File: src/rtl/rv_div_pkg.sv
// Shared definitions for the RV64M iterative divider: operation encodings,
// controller states and iteration counts.
package rv_div_pkg;

  localparam logic [1:0] OP_DIV  = 2'b00;
  localparam logic [1:0] OP_DIVU = 2'b01;
  localparam logic [1:0] OP_REM  = 2'b10;
  localparam logic [1:0] OP_REMU = 2'b11;

  localparam int N64   = 64;
  localparam int N32   = 32;
  localparam int CNT_W = $clog2(N64);

  typedef enum logic [1:0] {
    ST_IDLE,
    ST_CALC,
    ST_DONE
  } state_t;

endpackage

File: src/rtl/rv_div_step.sv
// One restoring-division iteration: shift the next dividend bit into the
// partial remainder and keep the trial subtraction when it does not borrow.
module rv_div_step #(
  parameter int XLEN = 64
) (
  input  logic [XLEN-1:0] i_rem,
  input  logic            i_bit,
  input  logic [XLEN-1:0] i_divisor,
  output logic [XLEN-1:0] o_rem,
  output logic            o_qBit
);

  logic [XLEN-1:0] w_low;
  logic [XLEN-1:0] w_diff;
  logic            w_carry;

  // Trial subtract as add of the inverted divisor with carry-in 1; a set top
  // remainder bit means the shifted value already exceeds any divisor.
  always_comb begin
    w_low             = {i_rem[XLEN-2:0], i_bit};
    {w_carry, w_diff} = {1'b0, w_low} + {1'b0, ~i_divisor} + {{XLEN{1'b0}}, 1'b1};
    o_qBit            = i_rem[XLEN-1] | w_carry;
    o_rem             = o_qBit ? w_diff : w_low;
  end

endmodule

File: src/rtl/rv_divider.sv
// Iterative restoring divider for DIV/DIVU/REM/REMU and their W forms,
// one quotient bit per cycle with a start/busy/done handshake.
module rv_divider
  import rv_div_pkg::*;
#(
  parameter int XLEN = 64
) (
  input  logic            clk,
  input  logic            rst_n,
  input  logic            start,
  input  logic [1:0]      op,
  input  logic            word,
  input  logic [XLEN-1:0] dividend,
  input  logic [XLEN-1:0] divisor,
  output logic            busy,
  output logic            done,
  output logic [XLEN-1:0] result
);

  localparam logic [XLEN-1:0] MIN_NEG = {1'b1, {(XLEN-1){1'b0}}};

  state_t           r_state;
  state_t           w_stateNext;
  logic [CNT_W-1:0] r_count;
  logic [XLEN-1:0]  r_rem;
  logic [XLEN-1:0]  r_quo;
  logic [XLEN-1:0]  r_div;
  logic [XLEN-1:0]  r_result;
  logic             r_selRem;
  logic             r_word;
  logic             r_signQ;
  logic             r_signR;

  logic             w_isSigned;
  logic             w_aNeg;
  logic             w_bNeg;
  logic             w_divZero;
  logic             w_overflow;
  logic             w_special;
  logic             w_accept;
  logic             w_stepQ;
  logic [XLEN-1:0]  w_aExt;
  logic [XLEN-1:0]  w_bExt;
  logic [XLEN-1:0]  w_aAbs;
  logic [XLEN-1:0]  w_bAbs;
  logic [XLEN-1:0]  w_aLoad;
  logic [XLEN-1:0]  w_specialRaw;
  logic [XLEN-1:0]  w_specialRes;
  logic [XLEN-1:0]  w_stepRem;
  logic [XLEN-1:0]  w_quoFinal;
  logic [XLEN-1:0]  w_quoSigned;
  logic [XLEN-1:0]  w_remSigned;
  logic [XLEN-1:0]  w_finalRaw;
  logic [XLEN-1:0]  w_finalRes;

  rv_div_step #(
    .XLEN(XLEN)
  ) u_step (
    .i_rem    (r_rem),
    .i_bit    (r_quo[XLEN-1]),
    .i_divisor(r_div),
    .o_rem    (w_stepRem),
    .o_qBit   (w_stepQ)
  );

  // Operand preparation at accept: width/sign extension, magnitudes and the
  // divide-by-zero / signed-overflow shortcuts that skip the iteration loop.
  always_comb begin
    w_isSigned = ~op[0];
    if (word) begin
      w_aExt = {{(XLEN-32){w_isSigned & dividend[31]}}, dividend[31:0]};
      w_bExt = {{(XLEN-32){w_isSigned & divisor[31]}}, divisor[31:0]};
    end else begin
      w_aExt = dividend;
      w_bExt = divisor;
    end
    w_aNeg  = w_isSigned & w_aExt[XLEN-1];
    w_bNeg  = w_isSigned & w_bExt[XLEN-1];
    w_aAbs  = w_aNeg ? -w_aExt : w_aExt;
    w_bAbs  = w_bNeg ? -w_bExt : w_bExt;
    // W forms park the 32-bit dividend at the top so 32 shifts consume it.
    w_aLoad = word ? {w_aAbs[31:0], {(XLEN-32){1'b0}}} : w_aAbs;

    w_divZero  = (w_bExt == '0);
    w_overflow = w_isSigned & (w_bExt == '1) &
                 (word ? (dividend[31:0] == 32'h8000_0000) : (dividend == MIN_NEG));
    w_special  = w_divZero | w_overflow;
    w_accept   = start & (r_state != ST_CALC);

    if (op[1]) begin
      w_specialRaw = w_divZero ? dividend : '0;
    end else begin
      w_specialRaw = w_divZero ? '1 : dividend;
    end
    w_specialRes = word ? {{(XLEN-32){w_specialRaw[31]}}, w_specialRaw[31:0]} : w_specialRaw;
  end

  // Final correction on the last iteration: restore signs, pick quotient or
  // remainder, and sign-extend bit 31 for W forms.
  always_comb begin
    w_quoFinal  = {r_quo[XLEN-2:0], w_stepQ};
    w_quoSigned = r_signQ ? -w_quoFinal : w_quoFinal;
    w_remSigned = r_signR ? -w_stepRem : w_stepRem;
    w_finalRaw  = r_selRem ? w_remSigned : w_quoSigned;
    w_finalRes  = r_word ? {{(XLEN-32){w_finalRaw[31]}}, w_finalRaw[31:0]} : w_finalRaw;
  end

  // Controller state register.
  always_ff @(posedge clk or negedge rst_n) begin
    if (!rst_n) begin
      r_state <= ST_IDLE;
    end else begin
      r_state <= w_stateNext;
    end
  end

  // Next-state and handshake outputs; DONE can accept a new request directly.
  always_comb begin
    w_stateNext = r_state;
    busy        = 1'b0;
    done        = 1'b0;
    case (r_state)
      ST_IDLE: begin
        if (start) begin
          w_stateNext = w_special ? ST_DONE : ST_CALC;
        end
      end
      ST_CALC: begin
        busy = 1'b1;
        if (r_count == '0) begin
          w_stateNext = ST_DONE;
        end
      end
      ST_DONE: begin
        done = 1'b1;
        if (start) begin
          w_stateNext = w_special ? ST_DONE : ST_CALC;
        end else begin
          w_stateNext = ST_IDLE;
        end
      end
      default: w_stateNext = ST_IDLE;
    endcase
  end

  // Datapath: latch operands on accept, iterate while calculating, and
  // register the result on entry to DONE so it holds until the next one.
  always_ff @(posedge clk or negedge rst_n) begin
    if (!rst_n) begin
      r_count  <= '0;
      r_rem    <= '0;
      r_quo    <= '0;
      r_div    <= '0;
      r_result <= '0;
      r_selRem <= 1'b0;
      r_word   <= 1'b0;
      r_signQ  <= 1'b0;
      r_signR  <= 1'b0;
    end else if (w_accept) begin
      r_selRem <= op[1];
      r_word   <= word;
      r_signQ  <= w_aNeg ^ w_bNeg;
      r_signR  <= w_aNeg;
      r_rem    <= '0;
      r_quo    <= w_aLoad;
      r_div    <= w_bAbs;
      r_count  <= word ? CNT_W'(N32 - 1) : CNT_W'(N64 - 1);
      if (w_special) begin
        r_result <= w_specialRes;
      end
    end else if (r_state == ST_CALC) begin
      r_rem   <= w_stepRem;
      r_quo   <= {r_quo[XLEN-2:0], w_stepQ};
      r_count <= r_count - 1'b1;
      if (r_count == '0) begin
        r_result <= w_finalRes;
      end
    end
  end

  assign result = r_result;

endmodule

File: config.mk
export PLATFORM = asap7
export DESIGN_NAME = rv_divider
export DESIGN_NICKNAME = d
export VERILOG_FILES = /design/src/rtl/rv_div_pkg.sv /design/src/rtl/rv_div_step.sv /design/src/rtl/rv_divider.sv
export SDC_FILE = /design/constraint.sdc
export NUM_CORES = 1
export LEC_CHECK = 0
export BUFFER_PORTS_ARGS = -buffer_cell BUFx2_ASAP7_75t_R
export CAP_MARGIN = 20
export CORE_MARGIN = 1
export CORE_UTILIZATION = 52
export CORNER = WC
export DETAILED_ROUTE_END_ITERATION = 7
export HOLD_SLACK_MARGIN = 12.0
export MAX_ROUTING_LAYER = M5
export PLACE_DENSITY = 0.7
export SETUP_SLACK_MARGIN = 10.0
export SLEW_MARGIN = 20
export SYNTH_ARGS = -nofsm -noshare
export SYNTH_HDL_FRONTEND = slang
export SYNTH_SLANG_ARGS = --single-unit
export TNS_END_PERCENT = 5
File: constraint.sdc
# times in ps, capacitances in fF
create_clock -name clk -period 1170 [get_ports clk]
set_clock_uncertainty 15 [all_clocks]
set_input_delay 58.5 -clock clk [delete_from_list [all_inputs] [get_ports clk]]
set_output_delay 58.5 -clock clk [all_outputs]
set_load 2 [all_outputs]
File: asap7_excerpts/config.mk
# Some lines of asap7/config.mk
# A value set with ?= is a default, which the design's own settings replace.
export DONT_USE_CELLS          = *x1p*_ASAP7* *xp*_ASAP7*
export DONT_USE_CELLS          += SDF* ICG*
export PLACE_DENSITY ?= 0.60
export MIN_ROUTING_LAYER       ?= M2
export MIN_CLK_ROUTING_LAYER   ?= M4
export MAX_ROUTING_LAYER       ?= M7
File: asap7_excerpts/tech.lef
# Some lines of asap7/lef/asap7_tech_1x_201209.lef
LAYER M1
  TYPE ROUTING ;
  DIRECTION VERTICAL ;
  PITCH 0.036 ;
  WIDTH 0.018 ;
END M1
LAYER M2
  TYPE ROUTING ;
  DIRECTION HORIZONTAL ;
  WIDTH 0.018 ;
  PITCH 0.045 0.036 ;
END M2
LAYER M3
  TYPE ROUTING ;
  DIRECTION VERTICAL ;
  PITCH 0.036 ;
  WIDTH 0.018 ;
END M3
LAYER M4
  TYPE ROUTING ;
  DIRECTION HORIZONTAL ;
  PITCH 0.048 ;
  WIDTH 0.024 ;
END M4
LAYER M5
  TYPE ROUTING ;
  DIRECTION VERTICAL ;
  PITCH 0.048 ;
  WIDTH 0.024 ;
END M5
LAYER M6
  TYPE ROUTING ;
  DIRECTION HORIZONTAL ;
  PITCH 0.064 ;
  WIDTH 0.032 ;
END M6
LAYER M7
  TYPE ROUTING ;
  DIRECTION VERTICAL ;
  PITCH 0.064 ;
  WIDTH 0.032 ;
  TYPE ROUTING ;
  DIRECTION VERTICAL ;
END M7
# Some lines of asap7/lef/asap7sc7p5t_28_R_1x_220121a.lef
SITE asap7sc7p5t
  CLASS CORE ;
  SIZE 0.054 BY 0.270 ;
END asap7sc7p5t
File: asap7_excerpts/setRC.tcl
# Some lines of asap7/setRC.tcl
# Resistance in kohm and capacitance in fF, per um of wire. Final timing uses extracted values instead.
set_layer_rc -layer M2 -resistance 4.62311E-02 -capacitance 1.84542E-01
set_layer_rc -layer M3 -resistance 3.63251E-02 -capacitance 1.53955E-01
set_layer_rc -layer M4 -resistance 2.03083E-02 -capacitance 1.89434E-01
set_layer_rc -layer M5 -resistance 1.93005E-02 -capacitance 1.71593E-01
set_layer_rc -layer M6 -resistance 1.18619E-02 -capacitance 1.76146E-01
set_layer_rc -layer M7 -resistance 1.25311E-02 -capacitance 1.47030E-01
set_wire_rc -signal -resistance 3.23151E-02 -capacitance 1.73323E-01
set_wire_rc -clock -resistance 5.13971E-02 -capacitance 1.44549E-01
File: asap7_excerpts/cells.lib
/* Parts of the Liberty data used for synthesis and timing (excerpt, values as in the source).
   Cells: for some kinds of gate, the type with the most total area after synthesis (run 1). Some
   cells of the worst setup path after layout (run 1) are included. Some of that path's arcs have
   their delay table, in full. Of an arc's conditions, only those that set its delay on the path are
   kept. All files have the units and conditions of the first. Everything else is left out. */
/* asap7/lib/NLDM/asap7sc7p5t_AO_RVT_SS_nldm_211120.lib.gz */
library (asap7sc7p5t_AO_RVT_SS_nldm_211120) {
  delay_model : table_lookup;
  capacitive_load_unit (1,ff);
  leakage_power_unit : "1pW";
  time_unit : "1ps";
  voltage_unit : "1V";
  input_threshold_pct_fall : 50;
  input_threshold_pct_rise : 50;
  nom_temperature : 100;
  nom_voltage : 0.63;
  output_threshold_pct_fall : 50;
  output_threshold_pct_rise : 50;
  slew_lower_threshold_pct_fall : 10;
  slew_lower_threshold_pct_rise : 10;
  slew_upper_threshold_pct_fall : 90;
  slew_upper_threshold_pct_rise : 90;
  operating_conditions (PVT_0P63V_100C) {
    process : 1;
    temperature : 100;
    voltage : 0.63;
  }
  lu_table_template (delay_template_7x7_x1) {
    variable_1 : input_net_transition;
    variable_2 : total_output_net_capacitance;
  }
  cell (AO21x1_ASAP7_75t_R) {
    area : 0.08748;
    leakage_power () {
      value : 1595.57;
    }
    pin (Y) {
      direction : output;
      function : "(A1 * A2) + (B)";
      max_capacitance : 46.08;
    }
    pin (A1) {
      direction : input;
      capacitance : 0.514506;
    }
    pin (A2) {
      direction : input;
      capacitance : 0.528252;
    }
    pin (B) {
      direction : input;
      capacitance : 0.529141;
    }
  }
  cell (AO222x2_ASAP7_75t_R) {
    area : 0.17496;
    pin (Y) {
      direction : output;
      function : "(A1 * A2) + (B1 * B2) + (C1 * C2)";
      max_capacitance : 92.16;
      timing () {
        related_pin : "A2";
        timing_sense : positive_unate;
        timing_type : combinational;
        when : "(A1 * B1 * !B2 * C1 * !C2)";
        cell_fall (delay_template_7x7_x1) {
          index_1 ("5, 10, 20, 40, 80, 160, 320");
          index_2 ("1.44, 2.88, 5.76, 11.52, 23.04, 46.08, 92.16");
          values ( \
            "65.9903, 72.918, 83.729, 101.058, 131.341, 188.233, 300.268", \
            "67.3781, 74.3243, 85.1038, 102.481, 132.746, 189.61, 301.667", \
            "69.723, 76.6541, 87.4398, 104.843, 135.102, 192.011, 304.056", \
            "73.5841, 80.5168, 91.2955, 108.741, 139.033, 195.914, 307.955", \
            "80.8509, 87.7785, 98.4951, 115.916, 146.166, 203.046, 315.076", \
            "92.0517, 99.3286, 110.483, 128.216, 158.727, 215.729, 327.742", \
            "108.835, 116.576, 128.397, 146.956, 178.186, 235.357, 347.574" \
          );
        }
      }
    }
    pin (A1) {
      direction : input;
      capacitance : 0.505873;
    }
    pin (A2) {
      direction : input;
      capacitance : 0.476042;
    }
    pin (B1) {
      direction : input;
      capacitance : 0.502801;
    }
    pin (B2) {
      direction : input;
      capacitance : 0.460242;
    }
    pin (C1) {
      direction : input;
      capacitance : 0.547447;
    }
    pin (C2) {
      direction : input;
      capacitance : 0.504078;
    }
  }
}
/* asap7/lib/NLDM/asap7sc7p5t_OA_RVT_SS_nldm_211120.lib.gz */
library (asap7sc7p5t_OA_RVT_SS_nldm_211120) {
  lu_table_template (delay_template_7x7_x1) {
    variable_1 : input_net_transition;
    variable_2 : total_output_net_capacitance;
  }
  cell (OA21x2_ASAP7_75t_R) {
    area : 0.10206;
    leakage_power () {
      value : 2495.68;
    }
    pin (Y) {
      direction : output;
      function : "(A1 * B) + (A2 * B)";
      max_capacitance : 92.16;
    }
    pin (A1) {
      direction : input;
      capacitance : 0.513005;
    }
    pin (A2) {
      direction : input;
      capacitance : 0.542924;
    }
    pin (B) {
      direction : input;
      capacitance : 0.531608;
    }
  }
  cell (OA22x2_ASAP7_75t_R) {
    area : 0.1458;
    pin (Y) {
      direction : output;
      function : "(A1 * B1) + (A1 * B2) + (A2 * B1) + (A2 * B2)";
      max_capacitance : 92.16;
      timing () {
        related_pin : "B2";
        timing_sense : positive_unate;
        timing_type : combinational;
        when : "(A1 * !A2 * !B1)";
        cell_fall (delay_template_7x7_x1) {
          index_1 ("5, 10, 20, 40, 80, 160, 320");
          index_2 ("1.44, 2.88, 5.76, 11.52, 23.04, 46.08, 92.16");
          values ( \
            "39.5447, 45.1788, 54.2457, 69.7489, 98.4056, 154.472, 266.057", \
            "40.8698, 46.5044, 55.5715, 71.0617, 99.7348, 155.799, 267.391", \
            "43.7361, 49.3645, 58.4495, 73.9437, 102.62, 158.677, 270.262", \
            "50.3226, 55.7934, 64.8847, 80.392, 109.175, 165.122, 276.716", \
            "61.493, 67.2732, 76.4221, 92.0613, 120.766, 176.845, 288.433", \
            "77.122, 83.2988, 92.8243, 108.933, 137.984, 194.13, 305.608", \
            "98.1357, 104.947, 115.264, 131.803, 161.098, 217.385, 329.131" \
          );
        }
      }
    }
    pin (A1) {
      direction : input;
      capacitance : 0.505509;
    }
    pin (A2) {
      direction : input;
      capacitance : 0.543659;
    }
    pin (B1) {
      direction : input;
      capacitance : 0.46075;
    }
    pin (B2) {
      direction : input;
      capacitance : 0.51334;
    }
  }
}
/* asap7/lib/NLDM/asap7sc7p5t_SEQ_RVT_SS_nldm_220123.lib */
library (asap7sc7p5t_SEQ_RVT_SS_nldm_220123) {
  cell (DFFASRHQNx1_ASAP7_75t_R) {
    area : 0.37908;
    leakage_power () {
      value : 4004.39;
    }
    pin (QN) {
      direction : output;
      function : "IQN";
      max_capacitance : 46.08;
    }
    pin (CLK) {
      direction : input;
      capacitance : 0.433982;
    }
    pin (D) {
      direction : input;
      capacitance : 0.527811;
    }
    pin (RESETN) {
      direction : input;
      capacitance : 0.704025;
    }
    pin (SETN) {
      direction : input;
      capacitance : 1.02641;
    }
    ff (IQN,IQNN) {
      clear : "!SETN";
      clocked_on : "CLK";
      next_state : "!D";
      preset : "!RESETN";
    }
  }
}
/* asap7/lib/NLDM/asap7sc7p5t_SIMPLE_RVT_SS_nldm_211120.lib.gz */
library (asap7sc7p5t_SIMPLE_RVT_SS_nldm_211120) {
  cell (XNOR2x2_ASAP7_75t_R) {
    area : 0.16038;
    leakage_power () {
      value : 3279.96;
    }
    pin (Y) {
      direction : output;
      function : "(A * B) + (!A * !B)";
      max_capacitance : 92.16;
    }
    pin (A) {
      direction : input;
      capacitance : 0.902191;
    }
    pin (B) {
      direction : input;
      capacitance : 0.858791;
    }
  }
}
# Cells and area after synthesis (run 1), for the excerpt's cell types
[synth_cells_by_type]
columns = ["lib_cell", "n", "area_um2"]
rows = [
  ["DFFASRHQNx1", 268, 101.593],
  ["XNOR2x2", 220, 35.284],
  ["AO21x1", 384, 33.592],
  ["OA21x2", 223, 22.759],
  ["OA22x2", 24, 3.499],
  ["AO222x2", 16, 2.799],
  ["other types (37)", 2268, 229.664],
  ["all cells", 3403, 429.191],
]

# Cell delays on the worst setup path of the routed design (run 1)
# Loads are pin plus wire capacitance. Wire resistance can move a delay away from a plain table lookup.
[layout_launch]
path_type = "reg-to-reg"
launch_clk_at_ps = 130.7
[layout_arcs]
columns = ["lib_cell", "pins", "edge_in_out", "input_wire_delay_ps", "input_slew_ps", "fanout", "load_cap_fF", "cell_delay_ps"]
rows = [
  ["DFFASRHQNx1", "CLK->QN", "rise->rise", 0.0, 24.3, 10, 9.74, 151.9],
  ["XNOR2x2", "B->Y", "rise->rise", 2.5, 162.5, 3, 1.88, 72.2],
  ["AND4x1", "C->Y", "rise->rise", 0.2, 27.1, 3, 2.51, 61.9],
  ["AND3x1", "A->Y", "rise->rise", 0.3, 48.3, 3, 2.70, 58.8],
  ["AND3x1", "C->Y", "rise->rise", 0.4, 48.4, 4, 3.17, 60.4],
  ["AND3x1", "B->Y", "rise->rise", 0.3, 55.7, 3, 2.94, 61.6],
  ["AOI211x1", "A2->Y", "rise->fall", 0.5, 51.9, 2, 2.20, 49.6],
  ["BUFx6f", "A->Y", "fall->fall", 0.2, 62.0, 22, 18.57, 53.1],
  ["BUFx6f", "A->Y", "fall->fall", 5.8, 47.6, 16, 13.34, 47.5],
  ["OR3x1", "A->Y", "fall->fall", 0.7, 32.0, 2, 2.10, 56.1],
  ["AOI21x1", "A1->Y", "fall->rise", 0.2, 33.3, 6, 4.91, 48.3],
  ["AND5x2", "A->Y", "rise->rise", 0.3, 83.5, 9, 8.18, 88.2],
  ["AND5x1", "D->Y", "rise->rise", 1.8, 75.8, 4, 3.81, 90.3],
  ["AO31x2", "A3->Y", "rise->rise", 1.0, 69.4, 1, 1.19, 41.1],
  ["XNOR2x2", "B->Y", "rise->fall", 0.2, 26.5, 1, 1.05, 56.2],
  ["AO222x2", "A2->Y", "fall->fall", 0.1, 17.8, 1, 0.61, 65.2],
  ["OA22x2", "B2->Y", "fall->fall", 0.0, 20.7, 1, 0.60, 40.7],
]
[layout_path_end]
arrival_time_ps = 1248.4
t_required_ps = 1277.1
path_slack_ps = 28.6

==> flow_metrics.tcl, run 1 <==
set metrics [dict create \
    path_common_cell "AND3x1" \
    worst_setup_path_start_kind "flop" \
    async_reset_ff_share_pct 100.0 \
    dp_slack_ps 37.91 \
    htree_levels 1 \
    avgRoutedWirePerCell_um 3.244 \
    crit_cells 16 \
    die_w_um 30.73 \
    rsz0062_at_grt "false" \
    syn_avg_cell_area_um2 0.1261 \
    gp_congestion 0.7593 \
    clockRootBuffer "BUFx8" \
    finalPower_mw 2.675 \
    cts_tree "done" \
    dr_wl_m4_mm 2.200 \
    r2r_cells 16 \
    fin_crit_ps 1141 \
    hp-class "input pin to flop" \
    ys_warn_count 1 \
    yosys-top-cells-count "AO21x1, DFFASRHQNx1, AND2x2, INVx1, BUFx2" \
    synth_seq_cells 268 \
    cp_data_arrival_time_ps 1248 \
    insertedDiodeCount 0 \
    synth_ff_type "DFFASRHQNx1" \
    core.rowCount 106 \
    place_area_um2 454.6 \
    slowest_delay_ps 152 \
    cp_max_fo 22 \
    grt_util_all_layers_pct 21.66 \
    synth.top_cell.area_share_pct 23.67 \
    final_cells 4166 \
    timing.final.crit_share_pct 97.55 \
    cp.required_ps 1277 \
    start_util_pct 52.30 \
    endpoint_kind "flop" \
    dp_cells 3997 \
    p_clk_share_pct 6.8 \
    port_buffers 199 \
    relSlewSlack_pct 9.760 \
    swShare_pct 47.34 \
    die_area_um2 944.3 \
    clock_path_buffers 3 \
    wl_m2_mm 4.567 \
    holdPathStages 5 \
    dr_wl_m3_mm 6.407 \
    yosysTopAreaCell "DFFASRHQNx1" \
    area_growth_pct 10.11 \
    setup_viol 0 \
    overflow 0 \
    nNetsFinal 4022 \
    io_pins 200 \
    clkTransAtPathRegs_ps 25 \
    drv_slew 0 \
    dp_hpwl_mm 10.64 \
    criticalPathCategory "flop to flop" \
    synth.top_cells.by_area "DFFASRHQNx1, XNOR2x2, AO21x1" \
    p_leak_nw 4929 \
    core_um2 820.7 \
    seqPwrFrac_pct 16.5 \
    worst_slack_ps 28.64 \
    viasPerCell 9.014 \
    drc_errors 0 \
    grt_pass1_wl_mm 19.32 \
    crit_chain "XNOR2x2 -> AND4x1 -> AND3x1 -> AND3x1 -> AND3x1 -> AOI211x1 -> BUFx6f -> BUFx6f -> OR3x1 -> AOI21x1 -> AND5x2 -> AND5x1 -> AO31x2 -> XNOR2x2 -> AO222x2 -> OA22x2" \
    die_h_um 30.73 \
    wl_mm 13.52 \
    grt_pass1_vias 31680 \
    num_vias 37550 \
    critical_path_buf_inv_count 2 \
    p_sw_mw 1.266 \
    firstDrtPassIters 4 \
    hold_violations 0 \
    outcome "completed" \
    cpMaxStageDelayCell "DFFASRHQNx1" \
    syn-cell-area_um2 429.2 \
    clk_latency_ps 136 \
    netlist_instances 3403 \
    cts_buffers 19 \
    clock-sinks 268 \
    synth_most_common_cell "AO21x1" \
    worstMarginPinSlew_ps 288.8 \
    combPwrFrac_pct 76.7 \
    ys_types 43 \
    dr.first_iter.drc_count 1109 \
    grt_max_degree 78 \
    path_delay_family "simple AND/OR/NAND/NOR gates" \
    ir_drop_mv 2.607 \
    layout-drive-gt1-share_pct 40.36 \
    internal_power_mw 1.403 \
    maxCapViolations 0 \
    ys_seq_area_share_pct 23.67 \
    antenna_left 0 \
    fmax_ghz 0.8761 \
    stdcell_area_um2 472.6 \
    pwr_density_cell_nw_per_um2 5660 \
    setup_tns_ps 0 \
]
## cell families (layout without fill, tap and decap cells)
kind of cell | after synthesis | after routing | synth area share (%)
and+or+nand+nor | 1100 | 1100 | 23.77
DFF | 268 | 268 | 23.67
adders and majority gates | 18 | 18 | 0.5673
xor gates and xnor gates | 323 | 323 | 12.07
other | 1 | 268 | 0.01019
AOI/OAI and AO/OA | 1233 | 1233 | 33.62
buffers and inverters | 460 | 690 | 6.298
## power by group through the flow
stage	logic (mW)	clock network, mW	registers [mW]
2_1_floorplan	1.75	0	0.400
3_3_place_gp	1.99	0	0.441
3_5_place_dp	1.99	0	0.442
4_1_cts	2.01	0.182	0.438
5_1_grt	2.11	0.189	0.446
6_report	2.05	0.183	0.441
## per-stage QoR
stage | utilization (%) | hold slack, ps
4_1_cts | 57.51 | 12.10
2_1_floorplan | - | 15.25
6_report | 57.59 | 17.82
3_5_place_dp | 55.40 | 68.51
3_3_place_gp | 55.40 | 67.99
5_1_grt | 57.59 | 12.58
## metal layers
metal  track usage [%]  vias up  part of all wire (%)
M1                   -    13130                     -
M2               39.52    20940                    34
M3               33.22     3267                    47
M4               5.944      219                    16
M5               2.527        0                   2.5
M6                   -        0                     0
M7                   -        -                     0
## path summary, 6_finish.rpt
check | from | end | slack (ps)
max | r_div[45] | result[58] | 29
max reg2reg | r_div[45] | result[58] | 29
min in group asynchronous | rst_n | result[38] | 22
min reg2reg | result[15] | result[15] | 70
max in group asynchronous | rst_n | r_div[7] | 879
min | dividend[34] | result[34] | 18
## worst min-delay path, stage by stage
cell and delay, ps:
BUFx2 33, AO21x1 33, AND2x2 29, OAI22x1 20, OAI21x1 14
## cell type report
class / instances / area (um2)
Fill cell: 4707 / 348.1
Multi-Input combinational cell: 2674 / 300.6
Sequential cell: 268 / 101.6
Timing Repair Buffer: 429 / 33.10
Tie cell: 268 / 11.72
Inverter: 227 / 10.02
Tap cell: 266 / 7.757
Clock buffer: 21 / 6.036
Clock inverter: 13 / 1.779
## layout by cell type, fill, tap and decap left out, types with 12 or more instances in the layout
cell type and instances:
AND2x2 233, AND3x1 152, AND4x1 95, AND5x1 36, AO21x1 381, AO221x1 47
AO222x2 16, AO22x1 40, AO31x2 17, AO32x1 60, AOI211x1 25, AOI21x1 62
AOI22x1 16, BUFx16f 16, BUFx2 390, BUFx3 12, BUFx5 12, BUFx6f 12
DFFASRHQNx1 268, INVx1 223, MAJx2 17, NAND2x1 193, NOR2x1 67, NOR3x1 15
OA211x2 100, OA21x2 223, OA222x2 13, OA22x2 24, OA31x2 17, OAI21x1 85
OAI22x1 75, OR2x2 98, OR3x1 141, OR4x1 41, OR5x1 15, TIEHIx1 268
XNOR2x2 220, XOR2x2 103
## registers in the layout, summed over array words and instances (netlist names)
signal / cells
r_count: 6
r_selRem: 1
r_signR: 1
r_div: 64
r_quo: 64
result: 64
r_signQ: 1
r_rem: 64
r_state: 2
r_word: 1
## timing repair
action | in CTS | in global routing
setup buffers | 0 | 4
setup endpoints to repair | 0 | 29
endpoints found under the hold margin | 162 | 0
hold buffers | 129 | 0
(Power assumes the default switching activity.)
==> run 2, diff against run 1 <==
--- a/config.mk
+++ b/config.mk
@@ -13,7 +13,7 @@
 export DETAILED_ROUTE_END_ITERATION = 7
 export HOLD_SLACK_MARGIN = 12.0
 export MAX_ROUTING_LAYER = M5
-export PLACE_DENSITY = 0.7
+export PLACE_DENSITY = 0.8
 export SETUP_SLACK_MARGIN = 10.0
 export SLEW_MARGIN = 20
 export SYNTH_ARGS = -nofsm -noshare
==> constraint.sdc (replaced) <==
# times in ps, capacitances in fF
create_clock -name clk -period 970 [get_ports clk]
set_clock_uncertainty 15 [all_clocks]
set_input_delay 48.5 -clock clk [delete_from_list [all_inputs] [get_ports clk]]
set_output_delay 48.5 -clock clk [all_outputs]
set_load 2 [all_outputs]
==> flow_metrics.tcl, run 2 (synthesized netlist as in run 1, its figures left out) <==
set metrics [dict create \
    cpMaxStageDelayCell "DFFASRHQNx1" \
    clk_latency_ps 136 \
    r2r-start "r_rem[14]" \
    violations "negative setup slack" \
    fin_crit_ps 1019 \
    die_area_um2 944.3 \
    swShare_pct 45.42 \
    holdPathStages 4 \
    avgRoutedWirePerCell_um 3.046 \
    slowest_delay_ps 114 \
    pwr_density_cell_nw_per_um2 6959 \
    worstReg2RegEnd "result[59]" \
    dr_wl_m3_mm 6.842 \
    final_cell_mix "BUFx2, AO21x1, DFFASRHQNx1, TIEHIx1, AND2x2" \
    nNetsFinal 4537 \
    io_pins 200 \
    dp_hpwl_mm 11.06 \
    maxCapViolations 0 \
    finalPower_mw 3.578 \
    place_area_um2 489.2 \
    r2r_cells 18 \
    drv_slew 0 \
    fillers 4224 \
    crit_chain "XNOR2x2 -> AND4x2 -> AND2x2 -> AO32x1 -> AO21x1 -> AO21x2 -> AOI211x1 -> BUFx6f -> BUFx3 -> OR3x1 -> AOI21x1 -> AND4x2 -> AND5x1 -> AOI211x1 -> OAI21x1 -> BUFx6f -> BUFx3 -> OA31x2" \
    cp.required_ps 1050 \
    seqPwrFrac_pct 13.9 \
    setup_tns_ps -1406 \
    cp_data_arrival_time_ps 1099 \
    outcome "complete, but fails checks" \
    hold_violations 0 \
    min_from "divisor[42]" \
    clock-sinks 268 \
    hold-path-endpoint "r_div[42]" \
    worst_setup_path_start_kind "flop" \
    core_um2 820.7 \
    clkTransAtPathRegs_ps 24 \
    dr_wl_m4_mm 2.754 \
    port_buffers 199 \
    cts_buffers 19 \
    setup_viol 44 \
    criticalPathCategory "flop to flop" \
    relSlewSlack_pct 20.85 \
    grt_max_degree 78 \
    rsz0062_at_grt "true" \
    cts_tree "done" \
    area_growth_pct 19.78 \
    insertedDiodeCount 0 \
    num_vias 40550 \
    critical_path_buf_inv_count 4 \
    wl_m2_mm 4.113 \
    p_sw_mw 1.625 \
    overflow 0 \
    final_common_cell "BUFx2" \
    firstDrtPassIters 5 \
    p_leak_nw 5710 \
    start_util_pct 52.30 \
    layout-drive-gt1-share_pct 47.70 \
    clock_path_buffers 3 \
    antenna_left 0 \
    stdcell_area_um2 514.1 \
    grt_pass1_vias 35100 \
    combPwrFrac_pct 79.9 \
    drc_errors 0 \
    clockRootBuffer "BUFx8" \
    r2r_slack_ps -49 \
    crit_cells 18 \
    worstMarginPinSlew_ps 253.3 \
    die_w_um 30.73 \
    ir_drop_mv 3.442 \
    grt_pass1_wl_mm 20.50 \
    fmax_ghz 0.9815 \
    core.rowCount 106 \
    path_delay_family "compound AO/OA/AOI/OAI gates" \
    internal_power_mw 1.947 \
    gp_congestion 0.7856 \
    worst_slack_ps -48.81 \
    dr.first_iter.drc_count 1391 \
    grt_util_all_layers_pct 22.87 \
    hp-class "input pin to flop" \
    viasPerCell 8.662 \
    wl_mm 14.26 \
    htree_levels 1 \
    p_clk_share_pct 6.3 \
    endpoint_kind "flop" \
    top_layer_used "M5" \
    die_h_um 30.73 \
    cp_max_fo 15 \
    timing.final.crit_share_pct 105.0 \
]
-- run 2: cell types whose count changed in the layout (fill, tap and decap cells not counted), sizes merged --
cell     change
AO211        +1
BUF        +517
CKINVDC      -2
INV          -1
-- run 2: what timing repair did --
action,in CTS,in global routing
gates cloned,1,0
hold buffers,191,1
endpoints found under the hold margin,210,1
setup endpoints to repair,47,50
pin swaps,5,3
setup buffers,6,1
-- run 2: area by class of cell --
cell class | instances | area, um2 | area share, %
inverter | 227 | 10.03 | 1.951
sequential | 268 | 101.6 | 19.76
multi-input combinational | 2675 | 301.7 | 58.69
timing repair buffer | 943 | 73.77 | 14.35
clock inverter | 10 | 1.021 | 0.1985
tie | 268 | 11.72 | 2.280
clock buffer | 24 | 6.459 | 1.256
tap | 266 | 7.757 | 1.509
-- run 2: routing by layer --
metal | global-route usage (%) | up-vias
M5 | 3.955 | 0
M7 | - | -
M4 | 6.707 | 455
M1 | - | 14160
M2 | 39.27 | 21560
M3 | 35.78 | 4371
M6 | - | 0
-- run 2: power groups by stage --
| stage | sequential (mW) | combinational (mW) | clock [mW] |
|---|---|---|---|
| 2_1_floorplan | 0.482 | 2.11 | 0 |
| 3_3_place_gp | 0.497 | 2.72 | 0 |
| 3_5_place_dp | 0.498 | 2.74 | 0 |
| 4_1_cts | 0.494 | 2.78 | 0.222 |
| 5_1_grt | 0.502 | 2.92 | 0.230 |
| 6_report | 0.497 | 2.86 | 0.224 |
-- run 2: metrics by stage --
stage / util [%] / std cells / hold WS, ps / setup slack, ps
after floorplan: - / 3670 / 5.252 / -76.90
after global placement: 59.61 / 4442 / 67.18 / -14.73
after detailed placement: 59.61 / 4442 / 68.70 / -23.46
after CTS: 62.39 / 4674 / 12.27 / -30.15
after global routing: 62.65 / 4681 / 12.84 / -64.84
final: 62.65 / 4681 / 18.63 / -48.81
-- run 2: worst max path at each step --
stage              start    endpoint
3_5_place_dp   r_div[35]  result[58]
6_report       r_rem[14]  result[59]
4_1_cts         r_div[0]  result[58]
5_1_grt         r_div[0]  result[59]
3_3_place_gp   r_div[35]  result[58]
2_1_floorplan   r_div[0]  result[54]
-- run 2: worst reg2reg max path, stage by stage, from the launching register on --
cell,delay (ps)
DFFASRHQNx1,114
XNOR2x2,61
AND4x2,63
AND2x2,39
AO32x1,35
AO21x1,36
AO21x2,54
AOI211x1,40
BUFx6f,45
BUFx3,46
OR3x1,58
AOI21x1,40
AND4x2,73
AND5x1,67
AOI211x1,28
OAI21x1,34
BUFx6f,44
BUFx3,45
OA31x2,42
==> run 3, diff against run 2 <==
--- a/config.mk
+++ b/config.mk
@@ -12,7 +12,6 @@
 export CORNER = WC
 export DETAILED_ROUTE_END_ITERATION = 7
 export HOLD_SLACK_MARGIN = 12.0
-export MAX_ROUTING_LAYER = M5
 export PLACE_DENSITY = 0.8
 export SETUP_SLACK_MARGIN = 10.0
 export SLEW_MARGIN = 20
==> flow_metrics.tcl, run 3 (synthesized netlist as in run 1, its figures left out) <==
set metrics [dict create \
    timing.final.crit_share_pct 104.9 \
    clk_latency_ps 136 \
    nNetsFinal 4549 \
    final_common_cell "BUFx2" \
    slowest_delay_ps 95 \
    pwr_density_cell_nw_per_um2 6991 \
    seqPwrFrac_pct 13.7 \
    firstDrtPassIters 4 \
    hold_slack_ps 16.13 \
    p_leak_nw 5771 \
    r2r_cells 20 \
    viasPerCell 8.705 \
    dr_wl_m4_mm 2.689 \
    holdPathStages 4 \
    p_clk_share_pct 6.2 \
    wl_m2_mm 4.104 \
    swShare_pct 45.22 \
    clockRootBuffer "BUFx8" \
    port_buffers 199 \
    ir_drop_mv 3.662 \
    worst_slack_ps -47.23 \
    endpoint_kind "flop" \
    r2r_slack_ps -47 \
    core.rowCount 106 \
    cts_tree "done" \
    io_pins 200 \
    die_h_um 30.73 \
    crit_chain "INVx2 -> AND2x4 -> FAx1 -> MAJx2 -> MAJx2 -> AO21x1 -> AO21x1 -> AO21x2 -> AOI211x1 -> BUFx6f -> BUFx6f -> OR3x1 -> AOI21x1 -> AND4x2 -> AND5x2 -> AOI211x1 -> OAI21x1 -> BUFx6f -> BUFx6f -> OA31x2" \
    internal_power_mw 1.975 \
    rsz0062_at_grt "true" \
    r2r-start "r_div[0]" \
    grt_util_all_layers_pct 17.56 \
    antenna_left 0 \
    worst_setup_path_start_kind "flop" \
    dp_cells 4440 \
    insertedDiodeCount 0 \
    setup_viol 47 \
    cts_buffers 19 \
    area_growth_pct 20.50 \
    combPwrFrac_pct 80.1 \
    overflow 0 \
    gp_congestion 0.6799 \
    clkTransAtPathRegs_ps 24 \
    hold_violations 0 \
    cpMaxStageDelayCell "DFFASRHQNx1" \
    dr.first_iter.drc_count 1269 \
    cp_max_fo 8 \
    start_util_pct 52.30 \
    dp_hpwl_mm 11.06 \
    outcome "complete, but fails checks" \
    p_sw_mw 1.635 \
    die_w_um 30.73 \
    clock_path_buffers 3 \
    maxCapViolations 0 \
    clock-sinks 268 \
    stdcell_area_um2 517.2 \
    core_um2 820.7 \
    worstReg2RegEnd "result[59]" \
    grt_pass1_vias 35180 \
    num_vias 40850 \
    min_from "divisor[0]" \
    hp-class "input pin to flop" \
    avgRoutedWirePerCell_um 3.026 \
    final_cell_mix "BUFx2, AO21x1, DFFASRHQNx1, TIEHIx1, AND2x2" \
    worstMarginPinSlew_ps 252.4 \
    fin_crit_ps 1017 \
    grt_max_degree 78 \
    place_area_um2 489.0 \
    layout-drive-gt1-share_pct 48.07 \
    drv_slew 0 \
    criticalPathCategory "flop to flop" \
    dr_wl_m3_mm 6.764 \
    drc_errors 0 \
    relSlewSlack_pct 21.11 \
    cp.required_ps 1050 \
    path_common_cell "BUFx6f" \
    cp_data_arrival_time_ps 1097 \
    final_cells 4693 \
    critPathLaunch "r_div[0]" \
    die_area_um2 944.3 \
    fmax_ghz 0.9831 \
    wl_mm 14.20 \
    violations "negative setup slack" \
    grt_pass1_wl_mm 20.53 \
    htree_levels 1 \
    hold-path-endpoint "r_div[0]" \
]
run 3: final cells by class:
class | count | area, um2
timing repair buffer | 955 | 75.42
tie | 268 | 11.72
inverter | 227 | 10.03
clock inverter | 9 | 1.385
clock buffer | 25 | 6.561
fill | 4164 | 303.5
tap | 266 | 7.757
multi-input combinational | 2675 | 302.7
sequential | 268 | 101.6
run 3: repair_timing:
action	in CTS	in global routing
setup buffers	27	4
endpoints found under the hold margin	200	0
endpoints found under the setup margin	46	52
hold buffers	179	0
gates cloned	5	0
pin swaps	70	30
run 3: worst max-delay path: cells and delay by family, from the launching register on:
kind	cells	cell delay, ps
simple gates	4	221
buf+inv	5	185
compound gates	8	321
flops	1	95
fa+ha+maj	3	131
run 3: layer usage:
metal,share of wire [%],track usage (%)
M7,0.028,0
M6,0.17,0
M5,4.3,4.365
M4,19,6.879
M3,48,35.47
M2,29,39.11
run 3: power by group through the flow:
stage               logic [mW]  clock network (mW)  registers (mW)
floorplan                 2.11                   0           0.482
global placement          2.72                   0           0.497
detailed placement        2.74                   0           0.498
CTS                       2.82               0.222           0.493
global route              2.96               0.230           0.502
finish                    2.90               0.224           0.497
run 3: per-stage QoR:
| step | power, mW | utilization [%] | setup TNS (ps) | setup slack, ps |
|---|---|---|---|---|
| finish | 3.616 | 63.02 | -1602 | -47.23 |
| global route | 3.695 | 63.02 | -2286 | -66.95 |
| CTS | 3.533 | 62.76 | -454.9 | -19.73 |
| detailed placement | 3.237 | 59.59 | -552.0 | -29.96 |
| global placement | 3.216 | 59.59 | -99.54 | -14.78 |
| floorplan | 2.593 | - | -2694 | -76.90 |
run 3: worst max-delay path by stage:
stage | end | slack [ps] | cells past startpoint
floorplan | result[54] | -77 | 20
global placement | result[58] | -15 | 16
detailed placement | result[54] | -30 | 15
CTS | result[60] | -20 | 21
global route | result[54] | -67 | 19
finish | result[59] | -47 | 20
